$ cat config.mk
export PLATFORM = asap7
export DESIGN_NAME = simd_exec_sequencer
export DESIGN_NICKNAME = d
export VERILOG_FILES = /design/src/rtl/simd_pkg.sv /design/src/rtl/simd_lane_mask_gen.sv /design/src/rtl/simd_exec_sequencer.sv
export SDC_FILE = /design/constraint.sdc
export NUM_CORES = 1
export LEC_CHECK = 0
export ABC_AREA = 1
export BUFFER_PORTS_ARGS = -buffer_cell BUFx2_ASAP7_75t_R
export CAP_MARGIN = 0
export CORE_MARGIN = 1
export CORE_UTILIZATION = 50
export CORNER = TC
export CTS_CLUSTER_SIZE = 14
export DETAILED_ROUTE_END_ITERATION = 12
export PLACE_DENSITY = 0.76
export SYNTH_ARGS = -nofsm -noshare
export SYNTH_HDL_FRONTEND = slang
export SYNTH_SLANG_ARGS = --single-unit
export TNS_END_PERCENT = 20
$ cat constraint.sdc
# times in ps, capacitances in fF
create_clock -name clk -period 300 [get_ports clk]
set_input_delay 30 -clock clk [delete_from_list [all_inputs] [get_ports clk]]
set_output_delay 30 -clock clk [all_outputs]
set_load 1 [all_outputs]
$ cat src/rtl/simd_pkg.sv
// Shared constants, state encoding and sizing helper for the SIMD execute sequencer
// and the writeback lane-select logic.
package simd_pkg;

   localparam int unsigned LANES_DEF    = 8;
   localparam int unsigned HW_LANES_DEF = 2;
   localparam int unsigned PIPE_LAT_DEF = 2;
   localparam int unsigned VL_W_DEF     = 4;

   // Group counter width: enough to hold the group count LANES/HW_LANES itself
   function automatic int unsigned grp_w(input int unsigned lanes, input int unsigned hw_lanes);
      return $clog2(lanes / hw_lanes) + 1;
   endfunction

   localparam int unsigned GRP_W = grp_w(LANES_DEF, HW_LANES_DEF);

   typedef logic [1:0] state_t;

   localparam state_t S_IDLE  = 2'd0;
   localparam state_t S_RUN   = 2'd1;
   localparam state_t S_DRAIN = 2'd2;
   localparam state_t S_DONE  = 2'd3;

endpackage

$ cat src/rtl/simd_lane_mask_gen.sv
// Per-lane enable for one lane group: lane i is live when lane_base+i falls inside
// the effective vector length. Shared with the writeback lane-select path.
module simd_lane_mask_gen #(
   parameter int unsigned VL_W     = 4,
   parameter int unsigned HW_LANES = 2
) (
   input  logic [VL_W-1:0]     i_lane_base,
   input  logic [VL_W-1:0]     i_vl,
   output logic [HW_LANES-1:0] o_lane_mask
);

   // One extra bit so lane_base+i cannot wrap past the top element
   for (genvar gi = 0; gi < int'(HW_LANES); gi++) begin : g_lane
      assign o_lane_mask[gi] = (({1'b0, i_lane_base} + (VL_W+1)'(gi)) < {1'b0, i_vl});
   end

endmodule

$ cat src/rtl/simd_exec_sequencer.sv
// Execute-stage sequencer: splits a vector op into HW_LANES-wide groups for the shared
// MAC array, waits out the array latency, then releases the F/D/E stall with doneE.
module simd_exec_sequencer
   import simd_pkg::*;
#(
   parameter int unsigned LANES    = LANES_DEF,
   parameter int unsigned HW_LANES = HW_LANES_DEF,
   parameter int unsigned PIPE_LAT = PIPE_LAT_DEF,
   parameter int unsigned VL_W     = VL_W_DEF
) (
   input  logic                clk,
   input  logic                rst,
   input  logic                validE,
   input  logic                vecE,
   input  logic                accE,
   input  logic [VL_W-1:0]     vlE,
   input  logic                unit_ready,
   input  logic                flush,
   output logic                stallFDE,
   output logic                unit_start,
   output logic [VL_W-1:0]     lane_base,
   output logic [HW_LANES-1:0] lane_mask,
   output logic                acc_clr,
   output logic                doneE,
   output logic                busy
);

   localparam int unsigned    W_GRP    = grp_w(LANES, HW_LANES);
   localparam int unsigned    W_DRN    = $clog2(PIPE_LAT + 1);
   localparam int unsigned    SH       = $clog2(HW_LANES);
   localparam logic [VL_W-1:0]  VL_MAX   = VL_W'(LANES);
   localparam logic [W_DRN-1:0] DRN_INIT = W_DRN'(PIPE_LAT);

   state_t             r_state;
   logic [W_GRP-1:0]   r_grp;
   logic [W_GRP-1:0]   r_last;
   logic [W_DRN-1:0]   r_drn;
   logic [VL_W-1:0]    r_vl;
   logic               r_acc;

   state_t             w_state_nxt;
   logic [W_GRP-1:0]   w_grp_nxt;
   logic [W_GRP-1:0]   w_last_nxt;
   logic [W_DRN-1:0]   w_drn_nxt;
   logic [VL_W-1:0]    w_vl_nxt;
   logic               w_acc_nxt;

   logic               w_req;
   logic [VL_W-1:0]    w_vl_eff;
   logic [VL_W:0]      w_gcnt;
   logic [W_GRP-1:0]   w_last_eff;
   logic [VL_W-1:0]    w_base;
   logic [HW_LANES-1:0] w_mask;

   // rst gates req so the combinational stall stays low while reset is held
   assign w_req      = rst & validE & vecE & ~flush;
   assign w_vl_eff   = ((vlE == '0) || (vlE > VL_MAX)) ? VL_MAX : vlE;
   assign w_gcnt     = ({1'b0, w_vl_eff} + (VL_W+1)'(HW_LANES - 1)) >> SH;
   assign w_last_eff = W_GRP'(w_gcnt - (VL_W+1)'(1));
   assign w_base     = VL_W'(r_grp) << SH;

   simd_lane_mask_gen #(
      .VL_W     (VL_W),
      .HW_LANES (HW_LANES)
   ) u_mask_gen (
      .i_lane_base (w_base),
      .i_vl        (r_vl),
      .o_lane_mask (w_mask)
   );

   always_ff @(posedge clk or negedge rst) begin
      if (!rst) begin
         r_state <= S_IDLE;
         r_grp   <= '0;
         r_last  <= '0;
         r_drn   <= '0;
         r_vl    <= '0;
         r_acc   <= 1'b0;
      end else begin
         r_state <= w_state_nxt;
         r_grp   <= w_grp_nxt;
         r_last  <= w_last_nxt;
         r_drn   <= w_drn_nxt;
         r_vl    <= w_vl_nxt;
         r_acc   <= w_acc_nxt;
      end
   end

   always_comb begin
      w_state_nxt = r_state;
      w_grp_nxt   = r_grp;
      w_last_nxt  = r_last;
      w_drn_nxt   = r_drn;
      w_vl_nxt    = r_vl;
      w_acc_nxt   = r_acc;
      stallFDE    = 1'b0;
      unit_start  = 1'b0;
      acc_clr     = 1'b0;
      doneE       = 1'b0;

      case (r_state)
         S_IDLE: begin
            stallFDE = w_req;
            if (w_req) begin
               w_state_nxt = S_RUN;
               w_grp_nxt   = '0;
               w_vl_nxt    = w_vl_eff;
               w_acc_nxt   = accE;
               w_last_nxt  = w_last_eff;
            end
         end
         S_RUN: begin
            stallFDE   = ~flush;
            unit_start = unit_ready;
            acc_clr    = unit_ready & r_acc & (r_grp == '0);
            if (unit_ready) begin
               if (r_grp == r_last) begin
                  w_state_nxt = S_DRAIN;
                  w_drn_nxt   = DRN_INIT;
               end else begin
                  w_grp_nxt = r_grp + W_GRP'(1);
               end
            end
         end
         S_DRAIN: begin
            stallFDE  = ~flush;
            w_drn_nxt = r_drn - W_DRN'(1);
            if (r_drn == W_DRN'(1)) begin
               w_state_nxt = S_DONE;
            end
         end
         S_DONE: begin
            doneE       = ~flush;
            w_state_nxt = S_IDLE;
         end
         default: begin
            w_state_nxt = S_IDLE;
         end
      endcase

      // Flush abandons the op from any state; outputs above only lose stall and doneE
      if (flush) begin
         w_state_nxt = S_IDLE;
         w_grp_nxt   = '0;
         w_drn_nxt   = '0;
      end
   end

   assign lane_base = unit_start ? w_base : '0;
   assign lane_mask = unit_start ? w_mask : '0;
   assign busy      = (r_state != S_IDLE);

endmodule

==> results of run 1 <==
[path summary, 6_finish.rpt]
| path | cells after the start | slack (ps) | to |
|---|---|---|---|
| setup / recovery | 6 | 18 | lane_mask[0] |
| hold / removal | 2 | 4 | r_acc |
| setup reg to reg | 7 | 45 | r_grp[2] |
| hold reg to reg | 1 | 58 | r_vl[1] |
| max in group asynchronous | 3 | 266 | r_vl[3] |
| min in group asynchronous | 3 | 13 | r_grp[1] |
[metal layers]
metal	vias up	global-route usage, %	part of all wire, %
M1	495	-	-
M4	19	1.81	5.6
M5	0	2.88	5.6
M7	-	0	0
M6	0	0	0
M2	640	13.5	37
M3	49	13.6	51
[cell families after synthesis]
logic type	after synthesis	share of synthesized area, %
flops	14	31.2
buf+inv	31	10.4
fa+ha+maj	1	0.771
other cells	2	0.514
simple gates	64	38.5
xor+xnor	4	3.77
compound gates	24	14.9
[power by group through the flow]
stage / Clock [mW] / Sequential, mW / Combinational, mW
global placement: 0 / 0.116 / 0.188
detailed placement: 0 / 0.117 / 0.190
floorplan: 0 / 0.108 / 0.173
global route: 0.0422 / 0.108 / 0.218
finish: 0.0401 / 0.106 / 0.207
CTS: 0.0407 / 0.112 / 0.197
[timing repair]
item                                    CTS  global route
cloned                                    0             0
hold buffers                              1             0
hold endpoints to repair                 14             0
endpoints found under the setup margin    3             4
resized for setup                         0             0
setup buffers                             1             2
[Yosys cell counts]
master / number / share of area (%)
AND2x2: 6 / 3.1
AND2x4: 1 / 0.86
AND3x1: 5 / 2.6
AND5x1: 1 / 0.68
AO21x1: 10 / 5.1
AO221x1: 1 / 0.86
AOI21x1: 3 / 2.1
BUFx2: 1 / 0.43
BUFx3: 2 / 1.0
BUFx6f: 2 / 1.7
DFFASRHQNx1: 14 / 31
INVx1: 20 / 5.1
INVx2: 6 / 2.1
MAJx2: 1 / 0.77
NAND2x1: 15 / 7.7
NAND2x2: 2 / 1.7
NAND3x1: 8 / 7.5
NOR2x1: 19 / 9.8
NOR2x2: 3 / 2.6
OAI21x1: 10 / 6.8
OR2x2: 1 / 0.51
OR3x1: 3 / 1.5
TIEHIx1: 1 / 0.26
TIELOx1: 1 / 0.26
XNOR2x2: 2 / 1.9
XOR2x2: 2 / 1.9
[state kept, by name, indices dropped and copies added (netlist names)]
register and count:
r_vl 4, r_drn 2, r_last 2, r_state 2, r_grp 3, r_acc 1
[layout make-up]
type / count / area (sq um)
fillers: 192 / 12.0
multi-input cells: 93 / 9.87
flip-flops and latches: 14 / 5.31
repair buffers: 27 / 2.06
inverters: 26 / 1.22
well taps: 42 / 1.22
tie cells: 15 / 0.656
clock buffers: 4 / 0.394
[through the flow]
step	std cells	setup WS (ps)	total power, mW	instance area (sq um)	hold WS, ps
final	221	17.8	0.353	20.7	4.33
after global routing	221	5.19	0.369	20.7	1.97
after CTS	219	0.733	0.349	20.6	3.60
after detailed placement	213	41.1	0.307	20.0	50.3
after global placement	213	45.4	0.304	20.0	50.6
after floorplan	153	59.4	0.281	17.6	8.84
==> impl_results.html, run 1 <==
<table>
<tr><th>Metric</th><th>Value</th></tr>
<tr><th colspan="2">Worst setup path</th></tr>
<tr><td>Ordered list of cells on the worst path</td><td>INVx1, OR2x2, MAJx2, AND2x2, AOI21x1, BUFx2</td></tr>
<tr><td>Setup crit start kind</td><td>register</td></tr>
<tr><td>Crit path DAT</td><td>252 ps</td></tr>
<tr><td>Critical path class</td><td>register to output pin</td></tr>
<tr><td>Required time reported for the critical path endpoint</td><td>270 ps</td></tr>
<tr><td>Beginning of the critical path</td><td>r_grp[0]</td></tr>
<tr><td>Total buffers and inverters traversed by the critical path</td><td>2</td></tr>
<tr><td>Element type at the critical path end</td><td>output pin</td></tr>
<tr><td>Worst reg2reg startpoint</td><td>r_grp[1]</td></tr>
<tr><td>Slowest stage cell on the critical path</td><td>DFFASRHQNx1</td></tr>
<tr><td>Critical path's top delay family</td><td>flip-flops</td></tr>
<tr><td>Max stage delay on crit path</td><td>83 ps</td></tr>
<tr><td>Top fanout value on the critical path</td><td>6</td></tr>
<tr><th colspan="2">Power and ir drop</th></tr>
<tr><td>Static Leak</td><td>14.6 nW</td></tr>
<tr><td>Power density of the placed cells</td><td>17000 nW/um^2</td></tr>
<tr><td>Combinational share of power</td><td>58.6%</td></tr>
<tr><td>Internal</td><td>0.196 mW</td></tr>
<tr><td>Net switching component of the power</td><td>0.157 mW</td></tr>
<tr><td>Largest vdd supply drop</td><td>9.57 mV</td></tr>
<tr><td>Reg power frac</td><td>30.0%</td></tr>
<tr><td>Net switching share of the total power</td><td>44.4%</td></tr>
<tr><td>Relative contribution of the clock network to total power</td><td>11.4%</td></tr>
<tr><th colspan="2">Drt</th></tr>
<tr><td>Per-cell routed wire length</td><td>1.30 um</td></tr>
<tr><td>Count of routing violations after the opening detailed-route iteration</td><td>15</td></tr>
<tr><td>Mean number of vias per cell</td><td>5.44</td></tr>
<tr><td>Wl on M2</td><td>107 um</td></tr>
<tr><td>Post-route DRC</td><td>0</td></tr>
<tr><td>Detail Route Antenna Nets</td><td>0</td></tr>
<tr><td>Via Count</td><td>1203</td></tr>
<tr><td>M3 routed WL</td><td>148 um</td></tr>
<tr><td>Detailed Routing Iterations Pass 1</td><td>2</td></tr>
<tr><td>DRT Wirelength</td><td>288 um</td></tr>
<tr><td>M4 routed WL</td><td>16 um</td></tr>
<tr><th colspan="2">Flow run</th></tr>
<tr><td># Max-Cap Violations</td><td>0</td></tr>
<tr><th colspan="2">Min path</th></tr>
<tr><td>Startpoint of the most critical hold path</td><td>accE</td></tr>
<tr><td>Class of the worst hold path</td><td>primary input to register</td></tr>
<tr><th colspan="2">Cells and area</th></tr>
<tr><td>Most frequent cells in the layout</td><td>24 x BUFx2, 20 x INVx1, 19 x NOR2x1, 15 x NAND2x1</td></tr>
<tr><td>Count of inserted antenna diode cells</td><td>0</td></tr>
<tr><td>Most common cell after layout, fill and taps aside</td><td>BUFx2</td></tr>
<tr><td>Proportion of layout cells with a drive suffix above 1</td><td>30.7%</td></tr>
<tr><td>Fin util</td><td>63.3%</td></tr>
<tr><td>Net count, final</td><td>191</td></tr>
<tr><td>Area overhead of the layout relative to synthesis</td><td>21.7%</td></tr>
<tr><th colspan="2">Placement</th></tr>
<tr><td>Number of port buffers</td><td>20</td></tr>
<tr><td>Hpwl dp</td><td>234 um</td></tr>
<tr><td>RePlAce Congestion</td><td>0.480</td></tr>
<tr><th colspan="2">Floorplanning</th></tr>
<tr><td>Num ports</td><td>22</td></tr>
<tr><td>Number of rows in the core area</td><td>21</td></tr>
<tr><td>Die height</td><td>7.84 um</td></tr>
<tr><td>Total die area</td><td>61.4 sq um</td></tr>
<tr><td>X dimension of the die</td><td>7.84 um</td></tr>
<tr><td>Initial core utilization</td><td>52.0%</td></tr>
<tr><td>Core Area</td><td>32.8 sq um</td></tr>
<tr><th colspan="2">Outcome</th></tr>
<tr><td>Run status</td><td>finished clean</td></tr>
<tr><th colspan="2">CTS</th></tr>
<tr><td>CTS sink count</td><td>14</td></tr>
<tr><td>Root buf cell</td><td>BUFx2</td></tr>
<tr><td>Clock buffers created by TritonCTS</td><td>3</td></tr>
<tr><td>Clock tree from TritonCTS</td><td>done</td></tr>
<tr><td>Clock insertion delay at the later pin of the skew report</td><td>43 ps</td></tr>
<tr><td>Number of buffers on the longest clock path</td><td>2</td></tr>
<tr><td>CTS clk-pin slew, worst paths</td><td>27 ps</td></tr>
<tr><td>CTS H-tree depth</td><td>1</td></tr>
<tr><th colspan="2">STA</th></tr>
<tr><td>Final Max Slew Viols</td><td>0</td></tr>
<tr><td>Total setup violations reported at the end of the flow</td><td>0</td></tr>
<tr><td>Hold Vio Cnt, Final</td><td>0</td></tr>
<tr><td>Fmax</td><td>3540 MHz</td></tr>
<tr><td>Remaining max-slew budget at the tightest pin</td><td>80.2%</td></tr>
<tr><td>RSZ-0062 raised after global routing</td><td>no</td></tr>
<tr><td>Transition at the pin with the smallest max-transition slack</td><td>63.4 ps</td></tr>
<tr><td>Post-Route Setup TNS</td><td>0 ps</td></tr>
<tr><td>Portion of the clock cycle consumed by the worst path in the final layout</td><td>94.1%</td></tr>
<tr><td>Min cycle time layout</td><td>282 ps</td></tr>
<tr><td>Clock skew after layout</td><td>3.51 ps</td></tr>
<tr><th colspan="2">Global routing</th></tr>
<tr><td>Global-route congestion overflow total</td><td>0</td></tr>
<tr><td>Via count of the first global-routing pass</td><td>1238</td></tr>
<tr><td>Total track usage</td><td>6.50%</td></tr>
<tr><td>First-pass GRT wire length</td><td>513 um</td></tr>
<tr><td>Maximum number of pins on one net before global-route repair</td><td>16</td></tr>
<tr><th colspan="2">Yosys</th></tr>
<tr><td>Mapped Cells</td><td>140</td></tr>
<tr><td>Yosys Warn Count</td><td>1</td></tr>
<tr><td>Sequential area share after synthesis</td><td>31.2%</td></tr>
<tr><td>Mapped Avg Cell Area</td><td>0.122 sq um</td></tr>
<tr><td>Area of the mapped netlist</td><td>17.0 sq um</td></tr>
<tr><td>Count of distinct cell types in the synthesized netlist</td><td>26</td></tr>
<tr><td>Yosys reg bits</td><td>14</td></tr>
</table>
(Power assumes the default switching activity.)
==> inputs of run 2 (changes only) <==
--- a/config.mk
+++ b/config.mk
@@ -9,11 +9,11 @@
 export BUFFER_PORTS_ARGS = -buffer_cell BUFx2_ASAP7_75t_R
 export CAP_MARGIN = 0
 export CORE_MARGIN = 1
-export CORE_UTILIZATION = 50
+export CORE_UTILIZATION = 56
 export CORNER = TC
 export CTS_CLUSTER_SIZE = 14
 export DETAILED_ROUTE_END_ITERATION = 12
-export PLACE_DENSITY = 0.76
+export PLACE_DENSITY = 0.83
 export SYNTH_ARGS = -nofsm -noshare
 export SYNTH_HDL_FRONTEND = slang
 export SYNTH_SLANG_ARGS = --single-unit
==> run 2 against run 1 <==
Against the previous run:
- global-route usage rose by 0.14 points
- non-clock buffer count fell by 1
- total power rose by 0.32%
- die area fell by 8.0%
- sequential cell count did not move
- critical path depth did not move
- wire length rose by 0.69%
==> impl_results.html, run 2 (synthesized netlist as in run 1, its figures left out) <==
<table>
<tr><th>Metric</th><th>Value</th></tr>
<tr><th colspan="2">Global routing</th></tr>
<tr><td>First-pass GRT wire length</td><td>495 um</td></tr>
<tr><td>Global-route congestion overflow total</td><td>0</td></tr>
<tr><td>Total track usage</td><td>6.65%</td></tr>
<tr><td>Maximum number of pins on one net before global-route repair</td><td>16</td></tr>
<tr><td>Via count of the first global-routing pass</td><td>1153</td></tr>
<tr><th colspan="2">CTS</th></tr>
<tr><td>Resize count post-CTS</td><td>0</td></tr>
<tr><td>CTS H-tree depth</td><td>1</td></tr>
<tr><td>Number of buffers on the longest clock path</td><td>2</td></tr>
<tr><td>CTS clk-pin slew, worst paths</td><td>27 ps</td></tr>
<tr><td>Root buf cell</td><td>BUFx2</td></tr>
<tr><td>Clock insertion delay at the later pin of the skew report</td><td>43 ps</td></tr>
<tr><td>Clock tree from TritonCTS</td><td>done</td></tr>
<tr><td>Clock buffers created by TritonCTS</td><td>3</td></tr>
<tr><td>CTS sink count</td><td>14</td></tr>
<tr><th colspan="2">Worst setup path</th></tr>
<tr><td>Slowest stage cell on the critical path</td><td>DFFASRHQNx1</td></tr>
<tr><td>Critical path class</td><td>register to output pin</td></tr>
<tr><td>Worst reg2reg startpoint</td><td>r_grp[1]</td></tr>
<tr><td>Required time reported for the critical path endpoint</td><td>270 ps</td></tr>
<tr><td>Max stage delay on crit path</td><td>84 ps</td></tr>
<tr><td>Crit path DAT</td><td>254 ps</td></tr>
<tr><td>Ordered list of cells on the worst path</td><td>INVx1, OR2x2, MAJx2, AND2x2, AOI21x1, BUFx2</td></tr>
<tr><td>Beginning of the critical path</td><td>r_grp[0]</td></tr>
<tr><td>Worst R2R Path Depth</td><td>7</td></tr>
<tr><td>R2R Path End</td><td>r_grp[0]</td></tr>
<tr><td>Reg-to-reg slack, setup</td><td>50 ps</td></tr>
<tr><td>Top fanout value on the critical path</td><td>6</td></tr>
<tr><td>Setup crit start kind</td><td>register</td></tr>
<tr><td>Element type at the critical path end</td><td>output pin</td></tr>
<tr><th colspan="2">Min path</th></tr>
<tr><td>Class of the worst hold path</td><td>primary input to register</td></tr>
<tr><td>Hold Crit Endpoint</td><td>r_acc</td></tr>
<tr><td>Startpoint of the most critical hold path</td><td>accE</td></tr>
<tr><td>Cell count of the worst hold path</td><td>2</td></tr>
<tr><th colspan="2">Floorplanning</th></tr>
<tr><td>Total die area</td><td>56.5 sq um</td></tr>
<tr><td>Number of rows in the core area</td><td>20</td></tr>
<tr><td>X dimension of the die</td><td>7.51 um</td></tr>
<tr><td>Num ports</td><td>22</td></tr>
<tr><td>Core Area</td><td>29.5 sq um</td></tr>
<tr><td>Initial core utilization</td><td>57.8%</td></tr>
<tr><td>Die height</td><td>7.51 um</td></tr>
<tr><th colspan="2">Drt</th></tr>
<tr><td>Count of routing violations after the opening detailed-route iteration</td><td>18</td></tr>
<tr><td>Via Count</td><td>1232</td></tr>
<tr><td>DRT Wirelength</td><td>290 um</td></tr>
<tr><td>Detailed Routing Iterations Pass 1</td><td>2</td></tr>
<tr><td>Per-cell routed wire length</td><td>1.33 um</td></tr>
<tr><td>Detail Route Antenna Nets</td><td>0</td></tr>
<tr><td>Post-route DRC</td><td>0</td></tr>
<tr><td>Mean number of vias per cell</td><td>5.65</td></tr>
<tr><th colspan="2">STA</th></tr>
<tr><td>Fmax</td><td>3520 MHz</td></tr>
<tr><td>Hold Vio Cnt, Final</td><td>0</td></tr>
<tr><td>Min cycle time layout</td><td>284 ps</td></tr>
<tr><td>Clock skew after layout</td><td>3.36 ps</td></tr>
<tr><td>Portion of the clock cycle consumed by the worst path in the final layout</td><td>94.6%</td></tr>
<tr><td>Post-Route Setup TNS</td><td>0 ps</td></tr>
<tr><td>Total setup violations reported at the end of the flow</td><td>0</td></tr>
<tr><td>Setup ws final</td><td>16.2 ps</td></tr>
<tr><td>Final Max Slew Viols</td><td>0</td></tr>
<tr><td>Remaining max-slew budget at the tightest pin</td><td>80.1%</td></tr>
<tr><td>RSZ-0062 raised after global routing</td><td>no</td></tr>
<tr><td>Transition at the pin with the smallest max-transition slack</td><td>63.6 ps</td></tr>
<tr><th colspan="2">Cells and area</th></tr>
<tr><td>Largest Register</td><td>r_vl</td></tr>
<tr><td>Proportion of layout cells with a drive suffix above 1</td><td>30.3%</td></tr>
<tr><td>Most frequent cells in the layout</td><td>24 x BUFx2, 20 x INVx1, 19 x NOR2x1, 15 x NAND2x1</td></tr>
<tr><td>Flip-flop count of the largest register, all copies and words added</td><td>4</td></tr>
<tr><td>Net count, final</td><td>190</td></tr>
<tr><td>Fin util</td><td>70.1%</td></tr>
<tr><td>Count of inserted antenna diode cells</td><td>0</td></tr>
<tr><td>Top flop regs</td><td>r_vl (4), r_grp (3)</td></tr>
<tr><td>Area overhead of the layout relative to synthesis</td><td>21.2%</td></tr>
<tr><td>Fillcell total</td><td>166</td></tr>
<tr><td>Most common cell after layout, fill and taps aside</td><td>BUFx2</td></tr>
<tr><th colspan="2">Placement</th></tr>
<tr><td>Hpwl dp</td><td>238 um</td></tr>
<tr><td>Number of port buffers</td><td>20</td></tr>
<tr><td>RePlAce Congestion</td><td>0.498</td></tr>
<tr><td>Pre-CTS setup slack</td><td>41.1 ps</td></tr>
<tr><th colspan="2">Power and ir drop</th></tr>
<tr><td>Largest vdd supply drop</td><td>8.26 mV</td></tr>
<tr><td>Power density of the placed cells</td><td>17200 nW/um^2</td></tr>
<tr><td>Static Leak</td><td>14.6 nW</td></tr>
<tr><th colspan="2">Outcome</th></tr>
<tr><td>Run status</td><td>finished clean</td></tr>
<tr><th colspan="2">Flow run</th></tr>
<tr><td># Max-Cap Violations</td><td>0</td></tr>
</table>
## run 2: critical path, delay by kind of cell, from the launching register on
kind / cells / cell delay [ps]
AND/OR/NAND/NOR: 2 / 48
AO/OA/AOI/OAI: 1 / 12
flip-flops: 1 / 84
buffers and inverters: 2 / 41
adder cells (fa/ha/maj): 1 / 25
## run 2: layout make-up
cell class              instances  area (sq um)  area share, %
inverters                      26          1.22           5.93
repair buffers                 26          2.03           9.82
well taps                      40          1.17           5.65
flip-flops and latches         14          5.31           25.7
clock buffers                   4         0.394           1.91
multi-input cells              93          9.87           47.8
tie cells                      15         0.656           3.18
## run 2: worst max path at each step
stage,to,slack [ps],cells after the start
after floorplan,r_state[1],59,6
after global placement,acc_clr,43,4
after detailed placement,r_state[1],41,6
after CTS,acc_clr,2,3
after global routing,lane_mask[0],9,6
final,lane_mask[0],16,6
## run 2: report_power, final
| group | internal, mW | total [mW] | switching (mW) |
|---|---|---|---|
| Sequential | 0.0826 | 0.107 | 0.0246 |
| Combinational | 0.0921 | 0.207 | 0.115 |
| Clock | 0.0214 | 0.0397 | 0.0183 |
| Total | 0.196 | 0.354 | 0.158 |
## run 2: stage by stage
stage	power [mW]	instance area [sq um]	instances	hold slack (ps)
finish	0.354	20.6	218	4.55
floorplan	0.281	17.6	153	8.84
CTS	0.350	20.5	217	3.40
global placement	0.304	19.9	211	50.3
detailed placement	0.308	19.9	211	50.2
global route	0.368	20.6	218	2.21
## run 2: layer usage
layer / wire length, um / track usage, %
M7: 0 / 0
M2: 102 / 14.6
M5: 12 / 2.72
M6: 0 / 0
M3: 148 / 13.1
M4: 26 / 2.16
## run 2: timing repair
| action | 4_1_cts | 5_1_grt |
|---|---|---|
| hold buffers | 1 | 0 |
| endpoints found under the setup margin | 3 | 3 |
| endpoints found under the hold margin | 14 | 0 |
| setup buffers | 1 | 1 |
| cloned | 0 | 0 |
==> inputs of run 3 (changes only) <==
--- a/config.mk
+++ b/config.mk
@@ -13,7 +13,7 @@
 export CORNER = TC
 export CTS_CLUSTER_SIZE = 14
 export DETAILED_ROUTE_END_ITERATION = 12
-export PLACE_DENSITY = 0.83
+export PLACE_DENSITY_LB_ADDON = 0.05
 export SYNTH_ARGS = -nofsm -noshare
 export SYNTH_HDL_FRONTEND = slang
 export SYNTH_SLANG_ARGS = --single-unit
==> run 3 against run 2 <==
Against the previous run:
- clock power grew 3%
- sequential power is essentially flat
- wire length shrank 2.8%
- cell count grew 1.4%
- clock skew grew 0.15 ps
- hold slack gained 7.1 ps
- worst setup slack gained 3.4 ps
- sequential share of layout area shrank 0.23 points
==> impl_results.html, run 3 (synthesized netlist as in run 1, its figures left out) <==
<table>
<tr><th>Metric</th><th>Value</th></tr>
<tr><th colspan="2">Flow run</th></tr>
<tr><td># Max-Cap Violations</td><td>0</td></tr>
<tr><th colspan="2">Min path</th></tr>
<tr><td>Class of the worst hold path</td><td>primary input to register</td></tr>
<tr><td>Startpoint of the most critical hold path</td><td>vlE[3]</td></tr>
<tr><td>Cell count of the worst hold path</td><td>3</td></tr>
<tr><td>Hold Crit Endpoint</td><td>r_vl[1]</td></tr>
<tr><th colspan="2">Worst setup path</th></tr>
<tr><td>Reg-to-reg slack, setup</td><td>45 ps</td></tr>
<tr><td>Worst R2R Path Depth</td><td>7</td></tr>
<tr><td>Element type at the critical path end</td><td>output pin</td></tr>
<tr><td>R2R Path End</td><td>r_grp[0]</td></tr>
<tr><td>Worst reg2reg startpoint</td><td>r_grp[1]</td></tr>
<tr><td>Crit path DAT</td><td>250 ps</td></tr>
<tr><td>Critical path class</td><td>register to output pin</td></tr>
<tr><td>Total buffers and inverters traversed by the critical path</td><td>1</td></tr>
<tr><td>Max stage delay on crit path</td><td>84 ps</td></tr>
<tr><td>Top fanout value on the critical path</td><td>7</td></tr>
<tr><td>Ordered list of cells on the worst path</td><td>AND3x1, AND5x1, BUFx2</td></tr>
<tr><td>Required time reported for the critical path endpoint</td><td>270 ps</td></tr>
<tr><td>Setup crit start kind</td><td>register</td></tr>
<tr><td>Slowest stage cell on the critical path</td><td>DFFASRHQNx1</td></tr>
<tr><td>Critical path's top delay family</td><td>simple AND/OR/NAND/NOR gates</td></tr>
<tr><th colspan="2">Global routing</th></tr>
<tr><td>Global routing usage on M4</td><td>1.94%</td></tr>
<tr><td>M2 Track Usage GR</td><td>13.7%</td></tr>
<tr><td>Via count of the first global-routing pass</td><td>1190</td></tr>
<tr><td>First-pass GRT wire length</td><td>503 um</td></tr>
<tr><td>GRT busiest layer</td><td>M3</td></tr>
<tr><td>Global-route congestion overflow total</td><td>0</td></tr>
<tr><td>Maximum number of pins on one net before global-route repair</td><td>16</td></tr>
<tr><td>Global-route track usage on M3</td><td>14.6%</td></tr>
<tr><td>Total track usage</td><td>6.85%</td></tr>
<tr><th colspan="2">Placement</th></tr>
<tr><td>Hpwl dp</td><td>232 um</td></tr>
<tr><td>Number of port buffers</td><td>20</td></tr>
<tr><td>RePlAce Congestion</td><td>0.498</td></tr>
<tr><td>Instance count after placement with tap cells included</td><td>211</td></tr>
<tr><td>Pre-CTS setup slack</td><td>41.4 ps</td></tr>
<tr><td>Cell Area, Placed</td><td>19.9 sq um</td></tr>
<tr><th colspan="2">Cells and area</th></tr>
<tr><td>Final standard cell count with taps included and fillers excluded</td><td>221</td></tr>
<tr><td>Top flop regs</td><td>r_vl (4), r_grp (3)</td></tr>
<tr><td>Net count, final</td><td>193</td></tr>
<tr><td>Most common cell after layout, fill and taps aside</td><td>BUFx2</td></tr>
<tr><td>Count of inserted antenna diode cells</td><td>0</td></tr>
<tr><td>Fin util</td><td>70.7%</td></tr>
<tr><td>Proportion of layout cells with a drive suffix above 1</td><td>31.5%</td></tr>
<tr><td>Fillcell total</td><td>171</td></tr>
<tr><td>Post-Layout Inst Area</td><td>20.8 sq um</td></tr>
<tr><td>Area overhead of the layout relative to synthesis</td><td>22.3%</td></tr>
<tr><td>Register cell area after layout</td><td>5.31 sq um</td></tr>
<tr><td>Area used by multi-input combinational logic</td><td>9.87 sq um</td></tr>
<tr><td>Most frequent cells in the layout</td><td>25 x BUFx2, 20 x INVx1, 19 x NOR2x1, 15 x NAND2x1</td></tr>
<tr><td>Largest Register</td><td>r_vl</td></tr>
<tr><td>Flip-flop count of the largest register, all copies and words added</td><td>4</td></tr>
<tr><th colspan="2">STA</th></tr>
<tr><td>Fmax</td><td>3570 MHz</td></tr>
<tr><td>Portion of the clock cycle consumed by the worst path in the final layout</td><td>93.4%</td></tr>
<tr><td>Remaining max-slew budget at the tightest pin</td><td>80.3%</td></tr>
<tr><td>Transition at the pin with the smallest max-transition slack</td><td>63.2 ps</td></tr>
<tr><td>Final Max Slew Viols</td><td>0</td></tr>
<tr><td>Clock skew after layout</td><td>3.51 ps</td></tr>
<tr><td>Worst hold slack</td><td>11.6 ps</td></tr>
<tr><td>Post-Route Setup TNS</td><td>0 ps</td></tr>
<tr><td>Total setup violations reported at the end of the flow</td><td>0</td></tr>
<tr><td>RSZ-0062 raised after global routing</td><td>no</td></tr>
<tr><td>Min cycle time layout</td><td>280 ps</td></tr>
<tr><td>Setup ws final</td><td>19.7 ps</td></tr>
<tr><td>Hold Vio Cnt, Final</td><td>0</td></tr>
<tr><th colspan="2">Drt</th></tr>
<tr><td>Post-route DRC</td><td>0</td></tr>
<tr><td>Per-cell routed wire length</td><td>1.28 um</td></tr>
<tr><td>Detailed Routing Iterations Pass 1</td><td>2</td></tr>
<tr><td>Mean number of vias per cell</td><td>5.40</td></tr>
<tr><td>Detail Route Antenna Nets</td><td>0</td></tr>
<tr><td>Via Count</td><td>1194</td></tr>
<tr><td>DRT Wirelength</td><td>282 um</td></tr>
<tr><td>Count of routing violations after the opening detailed-route iteration</td><td>13</td></tr>
<tr><th colspan="2">Power and ir drop</th></tr>
<tr><td>Internal</td><td>0.199 mW</td></tr>
<tr><td>Power density of the placed cells</td><td>17100 nW/um^2</td></tr>
<tr><td>Reg power frac</td><td>29.9%</td></tr>
<tr><td>Static Leak</td><td>14.8 nW</td></tr>
<tr><td>Net switching component of the power</td><td>0.158 mW</td></tr>
<tr><td>Relative contribution of the clock network to total power</td><td>11.5%</td></tr>
<tr><td>Largest vdd supply drop</td><td>8.29 mV</td></tr>
<tr><td>Final Total Pwr</td><td>0.357 mW</td></tr>
<tr><td>Net switching share of the total power</td><td>44.3%</td></tr>
<tr><td>Combinational share of power</td><td>58.6%</td></tr>
<tr><th colspan="2">Floorplanning</th></tr>
<tr><td>Number of rows in the core area</td><td>20</td></tr>
<tr><td>Num ports</td><td>22</td></tr>
<tr><td>Total die area</td><td>56.5 sq um</td></tr>
<tr><td>Die height</td><td>7.51 um</td></tr>
<tr><td>Core Area</td><td>29.5 sq um</td></tr>
<tr><td>Initial core utilization</td><td>57.8%</td></tr>
<tr><td>X dimension of the die</td><td>7.51 um</td></tr>
<tr><th colspan="2">CTS</th></tr>
<tr><td>CTS H-tree depth</td><td>1</td></tr>
<tr><td>CTS clk-pin slew, worst paths</td><td>28 ps</td></tr>
<tr><td>Clock insertion delay at the later pin of the skew report</td><td>44 ps</td></tr>
<tr><td>Number of buffers on the longest clock path</td><td>2</td></tr>
<tr><td>CTS sink count</td><td>14</td></tr>
<tr><td>Resize count post-CTS</td><td>0</td></tr>
<tr><td>Clock tree from TritonCTS</td><td>done</td></tr>
<tr><td>Clock buffers created by TritonCTS</td><td>3</td></tr>
<tr><td>Root buf cell</td><td>BUFx2</td></tr>
<tr><th colspan="2">Outcome</th></tr>
<tr><td>Run status</td><td>finished clean</td></tr>
</table>
run 3: changes by cell type in the layout (fill, tap and decap cells not counted):
cell | previous run | this run
BUFx2 | 24 | 25
BUFx6f | 1 | 0
BUFx3 | 4 | 7
run 3: timing repair:
item                                    CTS  global route
endpoints found under the setup margin    3             4
hold buffers                              1             1
gates cloned                              0             0
setup buffers                             1             3
hold endpoints to repair                 14             1
run 3: worst max-delay path by stage:
stage,start,to,slack (ps),cells past startpoint
after floorplan,r_state[0],r_state[1],59,6
after global placement,r_state[1],r_state[1],46,8
after detailed placement,r_state[1],r_state[1],41,8
after CTS,r_state[1],acc_clr,1,3
after global routing,r_state[1],acc_clr,9,3
final,r_state[1],acc_clr,20,3
run 3: layout make-up:
class / count / share of cell area [%]
multi-input cells: 93 / 47.4
flip-flops and latches: 14 / 25.5
repair buffers: 29 / 10.6
inverters: 26 / 5.88
well taps: 40 / 5.60
tie cells: 15 / 3.15
clock buffers: 4 / 1.89
run 3: power by group through the flow:
stage               clock [mW]  sequential [mW]  combinational [mW]
floorplan                    0            0.108               0.173
global placement             0            0.114               0.190
detailed placement           0            0.114               0.193
CTS                     0.0411            0.109               0.199
global route            0.0429            0.109               0.220
finish                  0.0409            0.107               0.209
run 3: metal layers:
layer  vias to the layer above  share of wire [%]  routed length [um]
M7                           -                  0                   0
M6                           0                  0                   0
M5                           0                4.3                  12
M4                          19                8.2                  23
M3                          55                 52                 148
M2                         621                 35                  98
M1                         499                  -                   -
run 3: worst register-to-register path, delay by kind of cell, from the launching register on:
kind | cells | stage delay [ps]
compound gates | 1 | 13
buf+inv | 2 | 58
flops | 1 | 85
simple gates | 4 | 82
